File: config.mk
export PLATFORM = asap7
export DESIGN_NAME = fetch_stage_flat
export DESIGN_NICKNAME = d
export VERILOG_FILES = /design/src/rtl/pipe_pkg.sv /design/src/rtl/fetch_stage_if.sv /design/src/rtl/if_id_reg.sv /design/src/rtl/fetch_stage.sv /design/src/flat_wrapper.sv
export SDC_FILE = /design/constraint.sdc
export NUM_CORES = 1
export LEC_CHECK = 0
export BUFFER_PORTS_ARGS = -buffer_cell BUFx2_ASAP7_75t_R
export CORE_MARGIN = 3
export CORE_UTILIZATION = 37
export CORNER = WC
export DETAILED_ROUTE_END_ITERATION = 8
export PLACE_DENSITY = 0.59
export SYNTH_ARGS = -nofsm -noshare
export SYNTH_HDL_FRONTEND = slang
export SYNTH_SLANG_ARGS = --single-unit
export TNS_END_PERCENT = 10
File: constraint.sdc
# times in ps, capacitances in fF
create_clock -name i_clk -period 820 [get_ports i_clk]
set_input_delay 41 -clock i_clk [delete_from_list [all_inputs] [get_ports i_clk]]
set_output_delay 41 -clock i_clk [all_outputs]
set_load 2 [all_outputs]
File: src/rtl/pipe_pkg.sv
// Shared definitions for the pipeline front end: fetch FSM states, hazard
// stall bit positions and the default bubble instruction.
package pipe_pkg;

  typedef enum logic [1:0] {
    ST_IDLE    = 2'd0,
    ST_REQ     = 2'd1,
    ST_DISCARD = 2'd2
  } fetch_state_e;

  localparam int STALL_PC   = 0;
  localparam int STALL_IFID = 1;

  localparam logic [31:0] NOP_INSTR_DEFAULT = 32'h0000_0000;

endpackage

File: src/rtl/fetch_stage_if.sv
// Instruction-memory request/ready bus; the fetch stage is the master.
interface fetch_stage_if #(
  parameter int ADDR_W = 32,
  parameter int DATA_W = 32
);

  logic              imem_req;
  logic [ADDR_W-1:0] imem_addr;
  logic              imem_ready;
  logic [DATA_W-1:0] imem_rdata;

  modport master (
    output imem_req,
    output imem_addr,
    input  imem_ready,
    input  imem_rdata
  );

  modport slave (
    input  imem_req,
    input  imem_addr,
    output imem_ready,
    output imem_rdata
  );

endinterface

File: src/rtl/if_id_reg.sv
// Generic pipeline register with load / hold / bubble control; load wins
// over bubble, and neither asserted means hold.
module if_id_reg #(
  parameter int                DATA_W    = 32,
  parameter int                ADDR_W    = 32,
  parameter logic [DATA_W-1:0] NOP_INSTR = '0
) (
  input  logic              i_clk,
  input  logic              i_rst_n,
  input  logic              i_load,
  input  logic              i_bubble,
  input  logic [DATA_W-1:0] i_instr,
  input  logic [ADDR_W-1:0] i_pc4,
  output logic [DATA_W-1:0] o_instr,
  output logic [ADDR_W-1:0] o_pc4,
  output logic              o_vld
);

  logic [DATA_W-1:0] r_instr_p1;
  logic [ADDR_W-1:0] r_pc4_p1;
  logic              r_vld_p1;

  // IF -> ID boundary; a bubble keeps the stale PC4 since valid=0 masks it
  always_ff @(posedge i_clk or negedge i_rst_n) begin
    if (!i_rst_n) begin
      r_instr_p1 <= NOP_INSTR;
      r_pc4_p1   <= '0;
      r_vld_p1   <= 1'b0;
    end else if (i_load) begin
      r_instr_p1 <= i_instr;
      r_pc4_p1   <= i_pc4;
      r_vld_p1   <= 1'b1;
    end else if (i_bubble) begin
      r_instr_p1 <= NOP_INSTR;
      r_vld_p1   <= 1'b0;
    end
  end

  assign o_instr = r_instr_p1;
  assign o_pc4   = r_pc4_p1;
  assign o_vld   = r_vld_p1;

endmodule

File: src/rtl/fetch_stage.sv
// Instruction fetch: owns the PC, runs the imem request/ready handshake and
// feeds the IF_ID register, honouring hazard stalls and branch/jump flushes.
module fetch_stage
  import pipe_pkg::*;
#(
  parameter int                ADDR_W    = 32,
  parameter int                DATA_W    = 32,
  parameter logic [ADDR_W-1:0] RESET_PC  = '0,
  parameter logic [DATA_W-1:0] NOP_INSTR = DATA_W'(NOP_INSTR_DEFAULT)
) (
  input  logic              i_clk,
  input  logic              i_rst_n,
  input  logic [1:0]        i_stall,
  input  logic              i_flush,
  input  logic              i_jump,
  input  logic [ADDR_W-1:0] i_branch_target,
  input  logic [ADDR_W-1:0] i_jump_target,
  fetch_stage_if.master     imem,
  output logic [DATA_W-1:0] o_if_id_instr,
  output logic [ADDR_W-1:0] o_if_id_pc4,
  output logic              o_if_id_valid,
  output logic [31:0]       o_fetch_count
);

  fetch_state_e      r_state;
  fetch_state_e      w_state_nxt;
  logic [ADDR_W-1:0] r_pc;
  logic [ADDR_W-1:0] w_pc_nxt;
  logic [ADDR_W-1:0] r_pend;
  logic [ADDR_W-1:0] w_pend_nxt;
  logic [31:0]       r_cnt;
  logic              w_cnt_inc;
  logic              w_req;
  logic              w_load;
  logic              w_bubble;
  logic              w_stall_any;
  logic [ADDR_W-1:0] w_target;
  logic [ADDR_W-1:0] w_pc4;

  // Either stall bit freezes both PC and IF_ID so a dropped response is simply re-requested
  assign w_stall_any = i_stall[STALL_PC] | i_stall[STALL_IFID];
  assign w_target    = i_jump ? i_jump_target : i_branch_target;
  assign w_pc4       = r_pc + ADDR_W'(4);

  always_ff @(posedge i_clk or negedge i_rst_n) begin
    if (!i_rst_n) begin
      r_state <= ST_IDLE;
    end else begin
      r_state <= w_state_nxt;
    end
  end

  always_comb begin
    w_state_nxt = r_state;
    w_pc_nxt    = r_pc;
    w_pend_nxt  = r_pend;
    w_req       = 1'b0;
    w_load      = 1'b0;
    w_bubble    = 1'b1;
    w_cnt_inc   = 1'b0;
    unique case (r_state)
      ST_IDLE: begin
        w_state_nxt = ST_REQ;
      end
      ST_REQ: begin
        w_req = 1'b1;
        if (i_flush) begin
          if (imem.imem_ready) begin
            w_pc_nxt = w_target;
          end else begin
            // Outstanding request must keep its address; retire it in DISCARD
            w_pend_nxt  = w_target;
            w_state_nxt = ST_DISCARD;
          end
        end else if (w_stall_any) begin
          w_bubble = 1'b0;
        end else if (imem.imem_ready) begin
          w_load    = 1'b1;
          w_bubble  = 1'b0;
          w_pc_nxt  = w_pc4;
          w_cnt_inc = 1'b1;
        end
      end
      ST_DISCARD: begin
        w_req = 1'b1;
        if (i_flush) begin
          w_pend_nxt = w_target;
        end
        if (imem.imem_ready) begin
          w_pc_nxt    = i_flush ? w_target : r_pend;
          w_state_nxt = ST_REQ;
        end
      end
      default: begin
        w_state_nxt = ST_IDLE;
      end
    endcase
  end

  always_ff @(posedge i_clk or negedge i_rst_n) begin
    if (!i_rst_n) begin
      r_pc   <= RESET_PC;
      r_pend <= '0;
      r_cnt  <= '0;
    end else begin
      r_pc   <= w_pc_nxt;
      r_pend <= w_pend_nxt;
      if (w_cnt_inc) begin
        r_cnt <= r_cnt + 32'd1;
      end
    end
  end

  assign imem.imem_req  = w_req;
  assign imem.imem_addr = r_pc;
  assign o_fetch_count  = r_cnt;

  if_id_reg #(
    .DATA_W    (DATA_W),
    .ADDR_W    (ADDR_W),
    .NOP_INSTR (NOP_INSTR)
  ) u_if_id (
    .i_clk    (i_clk),
    .i_rst_n  (i_rst_n),
    .i_load   (w_load),
    .i_bubble (w_bubble),
    .i_instr  (imem.imem_rdata),
    .i_pc4    (w_pc4),
    .o_instr  (o_if_id_instr),
    .o_pc4    (o_if_id_pc4),
    .o_vld    (o_if_id_valid)
  );

endmodule
File: src/flat_wrapper.sv
// flat-port wrapper written by rule: the top's interface ports become plain ports
module fetch_stage_flat import pipe_pkg::*;
#(
  parameter int                ADDR_W    = 32,
  parameter int                DATA_W    = 32,
  parameter logic [ADDR_W-1:0] RESET_PC  = '0,
  parameter logic [DATA_W-1:0] NOP_INSTR = DATA_W'(NOP_INSTR_DEFAULT)
)
  (i_clk, i_rst_n, i_stall, i_flush, i_jump, i_branch_target, i_jump_target, o_if_id_instr, o_if_id_pc4, o_if_id_valid, o_fetch_count, imem_imem_req, imem_imem_addr, imem_imem_ready, imem_imem_rdata);
  fetch_stage_if #(.ADDR_W(ADDR_W), .DATA_W(DATA_W)) imem_i ();
  input  logic i_clk;
  input  logic i_rst_n;
  input  logic [1:0] i_stall;
  input  logic i_flush;
  input  logic i_jump;
  input  logic [ADDR_W-1:0] i_branch_target;
  input  logic [ADDR_W-1:0] i_jump_target;
  output logic [DATA_W-1:0] o_if_id_instr;
  output logic [ADDR_W-1:0] o_if_id_pc4;
  output logic o_if_id_valid;
  output logic [31:0] o_fetch_count;
  output wire logic [$bits(imem_i.imem_req)-1:0] imem_imem_req;
  output wire logic [$bits(imem_i.imem_addr)-1:0] imem_imem_addr;
  input wire logic [$bits(imem_i.imem_ready)-1:0] imem_imem_ready;
  input wire logic [$bits(imem_i.imem_rdata)-1:0] imem_imem_rdata;
  assign imem_imem_req = imem_i.imem_req;
  assign imem_imem_addr = imem_i.imem_addr;
  assign imem_i.imem_ready = imem_imem_ready;
  assign imem_i.imem_rdata = imem_imem_rdata;
  fetch_stage #(.ADDR_W(ADDR_W), .DATA_W(DATA_W), .RESET_PC(RESET_PC), .NOP_INSTR(NOP_INSTR)) u_core (.i_clk(i_clk), .i_rst_n(i_rst_n), .i_stall(i_stall), .i_flush(i_flush), .i_jump(i_jump), .i_branch_target(i_branch_target), .i_jump_target(i_jump_target), .imem(imem_i), .o_if_id_instr(o_if_id_instr), .o_if_id_pc4(o_if_id_pc4), .o_if_id_valid(o_if_id_valid), .o_fetch_count(o_fetch_count));
endmodule
==> flow_summary_export.csv, run 1 <==
group,metric,value,unit
power,pwr-share-clk,23.9,%
critical_path,crit_fanout,35,
sta,period_share,72.76,%
power,switching_share,35.16,%
sta,rsz0062_at_grt,"no",
run_status,status,"complete, no violations",
critical_path,path_cells,"INVx1 -> OA211x2 -> OA21x2 -> BUFx2 -> AO32x1 -> BUFx2",
power,powerDensity,3922,nW/um^2
floorplan,num_rows,69,
routing,via_count,10660,
sta,fin_tns_setup,0,ps
sta,worst_pin_slew,230.8,ps
sta,setup_ws,223.4,ps
routing,drt_iter0_markers,293,
layout,diodes,0,
global_route,grt_start_max_net_pins,88,
synth,synth.area.top_cells,"DFFASRHQNx1, INVx1, BUFx2, AO21x1, AND2x2",
routing,viasPerCell,6.715,
clock_network,cts_sinks,163,
sta,maxSlewHeadroom,27.87,%
critical_path,critPathKind,"reg -> reg",
layout,area_delta_synth_final,29.28,%
power,leakagePower,1730,nW
synth,synthesis.area,132.0,sq um
synth,synth.most_common_cell,"INVx1",
floorplan,pin_count,233,
routing,routedWlPerCell,2.413,um
synth,ys_async_sr_fraction,100.0,%
global_route,grt_pass1_vias,9415,
placement,port_buffers,232,
synth,avgSynthCellArea,0.1392,sq um
critical_path,crit_family,"buffers and inverters",
global_route,track_usage,7.252,%
clock_network,h-tree-depth,4,
synth,synth.distinct_cells,37,
worst_hold_path,hold_class,"in -> reg",
floorplan,die_area,619.4,sq um
routing,routed_wl,3829,um
placement,gp_congestion,0.5783,
routing,drc,0,
critical_path,end_kind,"register",
power,power_frac_comb,36.8,%
synth,synthTopCellsByCount,"INVx1, DFFASRHQNx1, BUFx2",
synth,synthCells,948,
layout,fill_cells,1845,
sta,fin_crit,596.6,ps
synth,ys_seq_area_share,46.81,%
critical_path,max_stage_delay,137,ps
floorplan,fp.dieW,24.89,um
layout,drive_gt1_share,42.51,%
run,max_cap_violations,0,
critical_path,arrival,691,ps
power,internal-power,432.2,uW
power,seq_power_share,39.3,%
sta,drv_slew,0,
clock_network,clkSlewWorstSetupHoldPaths,26,ps
power,ir_drop,1386,uV
routing,antenna_left,0,
layout,nets,1539,
sta,clock_skew,12.26,ps
synth,ys_warn_count,1,
synth,ys_ff_latch,163,
placement,hpwl,2845,um
synth,synth_flop_cell,"DFFASRHQNx1",
synth,yosys.area.top_type_share,46.81,%
power,power.switching,235.3,uW
global_route,grt-ovfl-total,0,
floorplan,initial_core_util,37.60,%
global_route,grt_pass1_wl,5556,um
clock_network,numCtsBuffers,17,
synth,yosysTopAreaCell,"DFFASRHQNx1",
clock_network,clk_latency,131,ps
critical_path,crit_buf_inv,3,
critical_path,cp.required,915,ps
sta,max_freq,1676,MHz
sta,finalSetupViolCount,0,
critical_path,path_common_cell,"BUFx2",
routing,first_pass_iters,4,
clock_network,root_buffer,"BUFx4",
critical_path,worst_setup_path_start_kind,"register",
placement,place_ws,249.4,ps
floorplan,die_h,24.89,um
clock_network,cts.path.max_buffers,2,
critical_path,critPathSlowestCell,"DFFASRHQNx1",
floorplan,core,351.1,sq um
sta,hold_violations,0,
clock_network,cts_tree,"built",
-- registers in the layout, summed over array words and instances (netlist names) --
register / count
u_core.u_if_id.o_pc4: 32
u_core.u_if_id.o_vld: 1
u_core.u_if_id.o_instr: 32
u_core.o_fetch_count: 32
u_core.r_pend: 32
u_core.imem.imem_addr: 32
u_core.r_state: 2
-- repair_timing --
action,4_1_cts,5_1_grt
endpoints found under the hold margin,162,7
setup buffers,0,0
hold buffers,147,7
-- cell type report --
type                            instances  area [sq um]  area share [%]
Clock buffer                           22         4.170           2.443
Clock inverter                         10        0.8894          0.5211
Inverter                              170         7.436           4.357
Multi-Input combinational cell        524         55.93           32.77
Sequential cell                       163         61.79           36.21
Tap cell                              138         4.024           2.358
Tie cell                              163         7.130           4.178
Timing Repair Buffer                  397         29.29           17.16
-- power by group through the flow --
stage	clock, mW	combinational, mW	sequential (mW)
floorplan	0	0.177	0.257
global placement	0	0.238	0.266
detailed placement	0	0.239	0.266
CTS	0.163	0.250	0.263
global route	0.168	0.263	0.267
finish	0.160	0.246	0.263
-- cell families (layout without fill, tap and decap cells) --
kind of cell    Yosys count  count (layout)  synth area share [%]
other cells               1             163               0.03313
compound gates          239             239                 20.40
simple gates            246             246                 17.16
xor+xnor                 39              39                 4.793
flops                   163             163                 46.81
buf+inv                 260             599                 10.80
-- path summary, 6_finish.rpt --
| kind | startpoint | to | slack [ps] | cells past startpoint |
|---|---|---|---|---|
| max | u_core.r_state[0] | u_core.u_if_id.o_instr[29] | 223 | 6 |
| min | i_jump_target[12] | u_core.r_pend[12] | 7 | 4 |
| max reg2reg | u_core.r_state[0] | u_core.u_if_id.o_instr[29] | 223 | 6 |
| min reg2reg | u_core.u_if_id.o_pc4[7] | u_core.u_if_id.o_pc4[7] | 84 | 1 |
| max in group asynchronous | i_rst_n | u_core.r_pend[26] | 718 | 4 |
| min in group asynchronous | i_rst_n | u_core.r_pend[12] | 9 | 4 |
-- worst register-to-register path, delay by kind of cell, from the launching register on --
kind / cells / stage delay, ps
compound gates: 3 / 213
buf+inv: 3 / 211
flops: 1 / 137
-- through the flow --
step                      power, mW  utilization [%]  cells  hold slack [ps]  area (sq um)
after detailed placement     0.5054            43.94   1401            80.98         154.3
after floorplan              0.4334                -   1110            12.75         139.1
after global routing         0.6979            48.61   1587          0.01593         170.7
after global placement       0.5042            43.94   1401            79.48         154.3
after CTS                    0.6760            48.46   1580            2.158         170.1
final                        0.6693            48.61   1587            7.323         170.7
-- metal layers --
metal  wire length, um  up-vias  track usage [%]
M3                1694      716            13.31
M2                1365     5826            15.50
M4                 527      157            4.061
M7                   4        -                0
M5                 236        6            2.905
M1                   -     3950                -
M6                   0        2                0
-- cells in the final DEF, fill, tap and decap left out, drive strengths merged, types with 2 or more instances in the layout --
master / count
NOR3: 2
XNOR2: 37
INV: 180
OA222: 2
DFFASRHQN: 163
NOR2: 14
OAI21: 18
OA211: 14
NAND3: 2
AO21: 67
AND4: 4
OR3: 31
XOR2: 2
BUF: 419
AOI22: 11
TIEHI: 163
AND2: 66
AO222: 6
OR2: 15
AND3: 16
AND5: 3
AO22: 13
OR4: 24
AOI21: 11
AO32: 32
NAND2: 57
AO221: 11
OR5: 12
OA22: 3
OA21: 45
OAI22: 4
Note: power is estimated with default switching activity, not from simulation.
==> inputs of run 2 (changes only) <==
--- a/config.mk
+++ b/config.mk
@@ -10,7 +10,7 @@
 export CORE_UTILIZATION = 37
 export CORNER = WC
 export DETAILED_ROUTE_END_ITERATION = 8
-export PLACE_DENSITY = 0.59
+export PLACE_DENSITY = 0.61
 export SYNTH_ARGS = -nofsm -noshare
 export SYNTH_HDL_FRONTEND = slang
 export SYNTH_SLANG_ARGS = --single-unit
==> constraint.sdc (replaced) <==
# times in ps, capacitances in fF
create_clock -name i_clk -period 530 [get_ports i_clk]
set_input_delay 26.5 -clock i_clk [delete_from_list [all_inputs] [get_ports i_clk]]
set_output_delay 26.5 -clock i_clk [all_outputs]
set_load 2 [all_outputs]
==> run 2 against run 1 <==
Net effect:
- core utilization grew 1.5 points
- highest routed layer is now M5
- wire length increased by 2.0%
- largest power group is now combinational logic
- setup slack lost 200 ps
- count of clock-buffer cells in the layout is the same
- flip-flop and latch count stayed put
- via count is 2.6% higher
- non-clock buffer count up 72
- first-iteration DRC count grew 14%
- global-route usage grew 0.22 points
==> flow_summary_export.csv, run 2 (same netlist as run 1, synthesis figures left out) <==
group,metric,value,unit
layout,final_common_cell,"BUFx2",
floorplan,pin_count,233,
routing,first_pass_iters,4,
floorplan,num_rows,69,
clock_network,h-tree-depth,4,
sta,clock_skew,9.226,ps
power,ir_drop,2409,uV
layout,area_delta_synth_final,33.32,%
clock_network,root_buffer,"BUFx4",
layout,fill_cells,1864,
floorplan,core,351.1,sq um
critical_path,rrSetupSlack,24,ps
critical_path,reg2reg_to,"u_core.o_fetch_count[20]",
clock_network,holdBufCountCts,197,
sta,fin_tns_setup,0,ps
placement,post-place-cells,1430,
sta,maxSlewHeadroom,38.29,%
worst_hold_path,hold_class,"in -> reg",
worst_hold_path,hold_end,"u_core.r_pend[13]",
critical_path,timing.rr.start,"u_core.r_state[1]",
sta,whs,12.10,ps
power,total_power,1.049,mW
critical_path,cp.required,621,ps
layout,ff_latch_area,61.79,sq um
sta,setup_ws,24.35,ps
routing,routedWlPerCell,2.359,um
floorplan,die_h,24.89,um
power,powerDensity,5963,nW/um^2
clock_network,numCtsBuffers,17,
sta,worst_pin_slew,197.5,ps
layout,multi_input_area,55.93,sq um
clock_network,clkSlewWorstSetupHoldPaths,24,ps
critical_path,rr_worst_depth,5,
sta,rsz0062_at_grt,"no",
sta,finalSetupViolCount,0,
routing,via_count,10940,
global_route,grt_start_max_net_pins,91,
routing,routed_wl,3907,um
placement,port_buffers,232,
floorplan,fp.dieW,24.89,um
run,max_cap_violations,0,
critical_path,arrival,597,ps
clock_network,cts.path.max_buffers,2,
worst_hold_path,hold-path-cell-count,6,
floorplan,die_area,619.4,sq um
global_route,grt_pass1_vias,9955,
global_route,grt_pass1_wl,5741,um
sta,hold_violations,0,
critical_path,critPathKind,"reg -> reg",
sta,period_share,95.41,%
layout,drive_gt1_share,45.13,%
layout,instances_no_fill,1656,
routing,drt_iter0_markers,333,
layout,nets,1611,
placement,hpwl,2927,um
worst_hold_path,hold_start,"i_jump_target[13]",
routing,viasPerCell,6.603,
critical_path,end_kind,"register",
floorplan,initial_core_util,37.60,%
clock_network,cts_tree,"built",
sta,drv_slew,0,
critical_path,worst_setup_path_start_kind,"register",
power,leakagePower,1813,nW
sta,fin_crit,505.6,ps
clock_network,cts_setup_buffers,0,
critical_path,crit_fanout,10,
placement,gp_congestion,0.5809,
layout,mostFrequentLayoutCells,"BUFx2, INVx1, DFFASRHQNx1, TIEHIx1",
clock_network,cts_sinks,163,
placement,place_ws,34.13,ps
clock_network,clk_latency,126,ps
global_route,grt-ovfl-total,0,
global_route,track_usage,7.469,%
layout,diodes,0,
sta,max_freq,1978,MHz
run_status,status,"complete, no violations",
routing,antenna_left,0,
routing,drc,0,
[run 2: cell count changes in the layout (fill, tap and decap cells not counted), sizes merged]
cell,previous run,this run
BUF,419,491
INV,180,177
[run 2: final cells by class]
class                      count  share of cell area (%)
clock inverter                 7                  0.3231
multi-input combinational    524                   31.78
tie                          163                   4.051
tap                          138                   2.286
timing repair buffer         469                   19.81
clock buffer                  22                   2.419
inverter                     170                   4.225
sequential                   163                   35.11
[run 2: through the flow]
step,utilization [%],instance area [sq um]
3_3_place_gp,44.63,156.7
2_1_floorplan,-,139.1
6_report,50.13,176.0
5_1_grt,50.13,176.0
3_5_place_dp,44.63,156.7
4_1_cts,50.13,176.0
[run 2: worst max path at each step]
stage	slack, ps	from	end	cells after the start
6_report	24	u_core.r_state[1]	u_core.o_fetch_count[20]	5
5_1_grt	16	u_core.r_state[1]	u_core.o_fetch_count[14]	5
4_1_cts	29	u_core.r_state[1]	u_core.o_fetch_count[20]	5
3_5_place_dp	34	u_core.r_state[1]	u_core.o_fetch_count[20]	5
3_3_place_gp	43	u_core.r_state[1]	u_core.o_fetch_count[20]	5
2_1_floorplan	22	u_core.r_state[1]	u_core.o_fetch_count[20]	7
[run 2: routing by layer]
metal  vias to the layer above  wire, um  GRT usage, %
M2                        5933      1394         16.01
M3                         773      1686         13.44
M5                           0       255         3.147
M6                           0         0             0
M7                           -         0             0
M4                         138       571         4.341
M1                        4091         -             -
[run 2: worst max-delay path, stage by stage, from the launching register on]
cell         delay [ps]
DFFASRHQNx1         108
INVx1                48
OR5x1                85
OR5x1               112
OR5x1                95
XNOR2x1              23
[run 2: power breakdown]
group	switching [mW]	internal [mW]	leakage, nW
Sequential	0.0489	0.344	378
Clock	0.105	0.135	96.3
Combinational	0.211	0.204	1340
==> inputs of run 3 (changes only) <==
--- a/config.mk
+++ b/config.mk
@@ -6,10 +6,12 @@
 export NUM_CORES = 1
 export LEC_CHECK = 0
 export BUFFER_PORTS_ARGS = -buffer_cell BUFx2_ASAP7_75t_R
+export CORE_ASPECT_RATIO = 1.5
 export CORE_MARGIN = 3
 export CORE_UTILIZATION = 37
 export CORNER = WC
 export DETAILED_ROUTE_END_ITERATION = 8
+export MAX_ROUTING_LAYER = M5
 export PLACE_DENSITY = 0.61
 export SYNTH_ARGS = -nofsm -noshare
 export SYNTH_HDL_FRONTEND = slang
==> run 3 against run 2 <==
Net effect:
- cell count fell by 1.2%
- sequential share of layout area about the same
- sequential power is essentially flat
- maximum frequency up 0.90%
- non-clock buffer count fell by 53
- worst hold slack worse by 9.1 ps
- global-route usage is 2.0 points higher
- core utilization grew 0.24 points
- wire length fell by 2.1%
- total power is 8.3% higher
- largest power group unchanged
- highest routed layer unchanged
==> flow_summary_export.csv, run 3 (same netlist as run 1, synthesis figures left out) <==
group,metric,value,unit
global_route,grt_start_max_net_pins,61,
sta,max_freq,1996,MHz
critical_path,cp.required,611,ps
sta,fin_crit,501.1,ps
layout,ff_latch_area,61.79,sq um
sta,worst_pin_slew,202.0,ps
layout,instances_no_fill,1636,
routing,routed_wl,3826,um
routing,via_count,10490,
sta,whs,2.963,ps
floorplan,die_h,29.13,um
routing,viasPerCell,6.413,
layout,mostFrequentLayoutCells,"BUFx2, INVx1, DFFASRHQNx1, TIEHIx1",
routing,drc,0,
clock_network,root_buffer,"BUFx8",
sta,hold_violations,0,
clock_network,cts_sinks,163,
critical_path,end_kind,"register",
floorplan,die_area,624.1,sq um
clock_network,clkSlewWorstSetupHoldPaths,20,ps
critical_path,critPathKind,"reg -> reg",
routing,wl_m2,1351,um
layout,final_common_cell,"BUFx2",
layout,diodes,0,
critical_path,arrival,582,ps
sta,finalSetupViolCount,0,
routing,routedWlPerCell,2.339,um
sta,drv_slew,0,
clock_network,cts_setup_buffers,0,
clock_network,holdBufCountCts,146,
placement,gp_congestion,0.6227,
placement,port_buffers,232,
global_route,grt-ovfl-total,0,
global_route,track_usage,9.437,%
power,total_power,1.137,mW
placement,post-place-cells,1457,
power,powerDensity,6466,nW/um^2
run,max_cap_violations,0,
placement,hpwl,2926,um
routing,route.m3.wl,1902,um
critical_path,path_cells,"OR5x1 -> OR3x1 -> OR5x1 -> XNOR2x2 -> AO21x1",
layout,area_delta_synth_final,33.18,%
clock_network,numCtsBuffers,17,
critical_path,critPathSlowestCell,"DFFASRHQNx1",
layout,nets,1558,
floorplan,core,349.0,sq um
layout,fill_cells,1853,
floorplan,pin_count,233,
worst_hold_path,hold_class,"in -> reg",
run_status,status,"complete, no violations",
layout,multi_input_area,55.93,sq um
critical_path,max_stage_delay,101,ps
global_route,grt_pass1_vias,9429,
critical_path,crit_fanout,9,
floorplan,initial_core_util,37.82,%
sta,period_share,94.55,%
sta,rsz0062_at_grt,"no",
clock_network,cts_tree,"built",
global_route,grt_pass1_wl,5654,um
critical_path,worst_setup_path_start_kind,"register",
floorplan,num_rows,84,
routing,first_pass_iters,4,
critical_path,path_common_cell,"OR5x1",
routing,wl_m4,452,um
routing,antenna_left,0,
clock_network,cts.path.max_buffers,2,
clock_network,h-tree-depth,4,
sta,clock_skew,9.954,ps
power,ir_drop,2781,uV
sta,fin_tns_setup,0,ps
layout,drive_gt1_share,43.26,%
power,leakagePower,1825,nW
clock_network,clk_latency,116,ps
sta,maxSlewHeadroom,36.87,%
routing,drt_iter0_markers,235,
floorplan,fp.dieW,21.42,um
## run 3: cell types whose count changed in the layout (fill, tap and decap cells not counted), sizes merged
cell,before,now
BUF,491,439
INV,177,178
CKINVDC,0,1
## run 3: worst paths after layout
check,start,to,slack (ps),cells past startpoint
max,u_core.imem.imem_addr[5],u_core.u_if_id.o_pc4[19],29,5
min,i_jump_target[8],u_core.r_pend[8],3,4
max reg2reg,u_core.imem.imem_addr[5],u_core.u_if_id.o_pc4[19],29,5
min reg2reg,u_core.u_if_id.o_pc4[17],u_core.u_if_id.o_pc4[17],82,1
max in group asynchronous,i_rst_n,u_core.imem.imem_addr[22],424,5
min in group asynchronous,i_rst_n,u_core.r_pend[17],18,5
## run 3: layer usage
metal | part of all wire [%] | GRT usage, % | up-vias
M4 | 12 | 3.871 | 118
M3 | 50 | 15.15 | 596
M7 | 0 | - | -
M1 | - | - | 3987
M2 | 35 | 14.47 | 5790
M6 | 0 | - | 0
M5 | 3.1 | 1.776 | 0
## run 3: layout make-up
class                           count  area share [%]
Inverter                          170           4.230
Timing Repair Buffer              416           17.75
Tap cell                          168           2.787
Tie cell                          163           4.055
Clock inverter                      9          0.5722
Clock buffer                       23           3.649
Multi-Input combinational cell    524           31.81
Sequential cell                   163           35.15
## run 3: per-stage QoR
step                      utilization, %  setup WS [ps]  cell area [sq um]
after floorplan                        -          22.48              139.1
final                              50.37          28.88              175.8
after detailed placement           45.15          37.42              157.6
after global routing               50.37          17.10              175.8
after CTS                          50.35          29.60              175.7
after global placement             45.15          43.05              157.6
## run 3: worst max-delay path: cells and delay by family, from the launching register on
| family | cells | cell delay, ps |
|---|---|---|
| xor+xnor | 1 | 51 |
| flops | 1 | 101 |
| compound gates | 1 | 27 |
| simple gates | 3 | 286 |
## run 3: where the power goes
part,internal (mW),switching (mW)
combinational,0.200,0.208
sequential,0.345,0.0490
clock,0.207,0.125
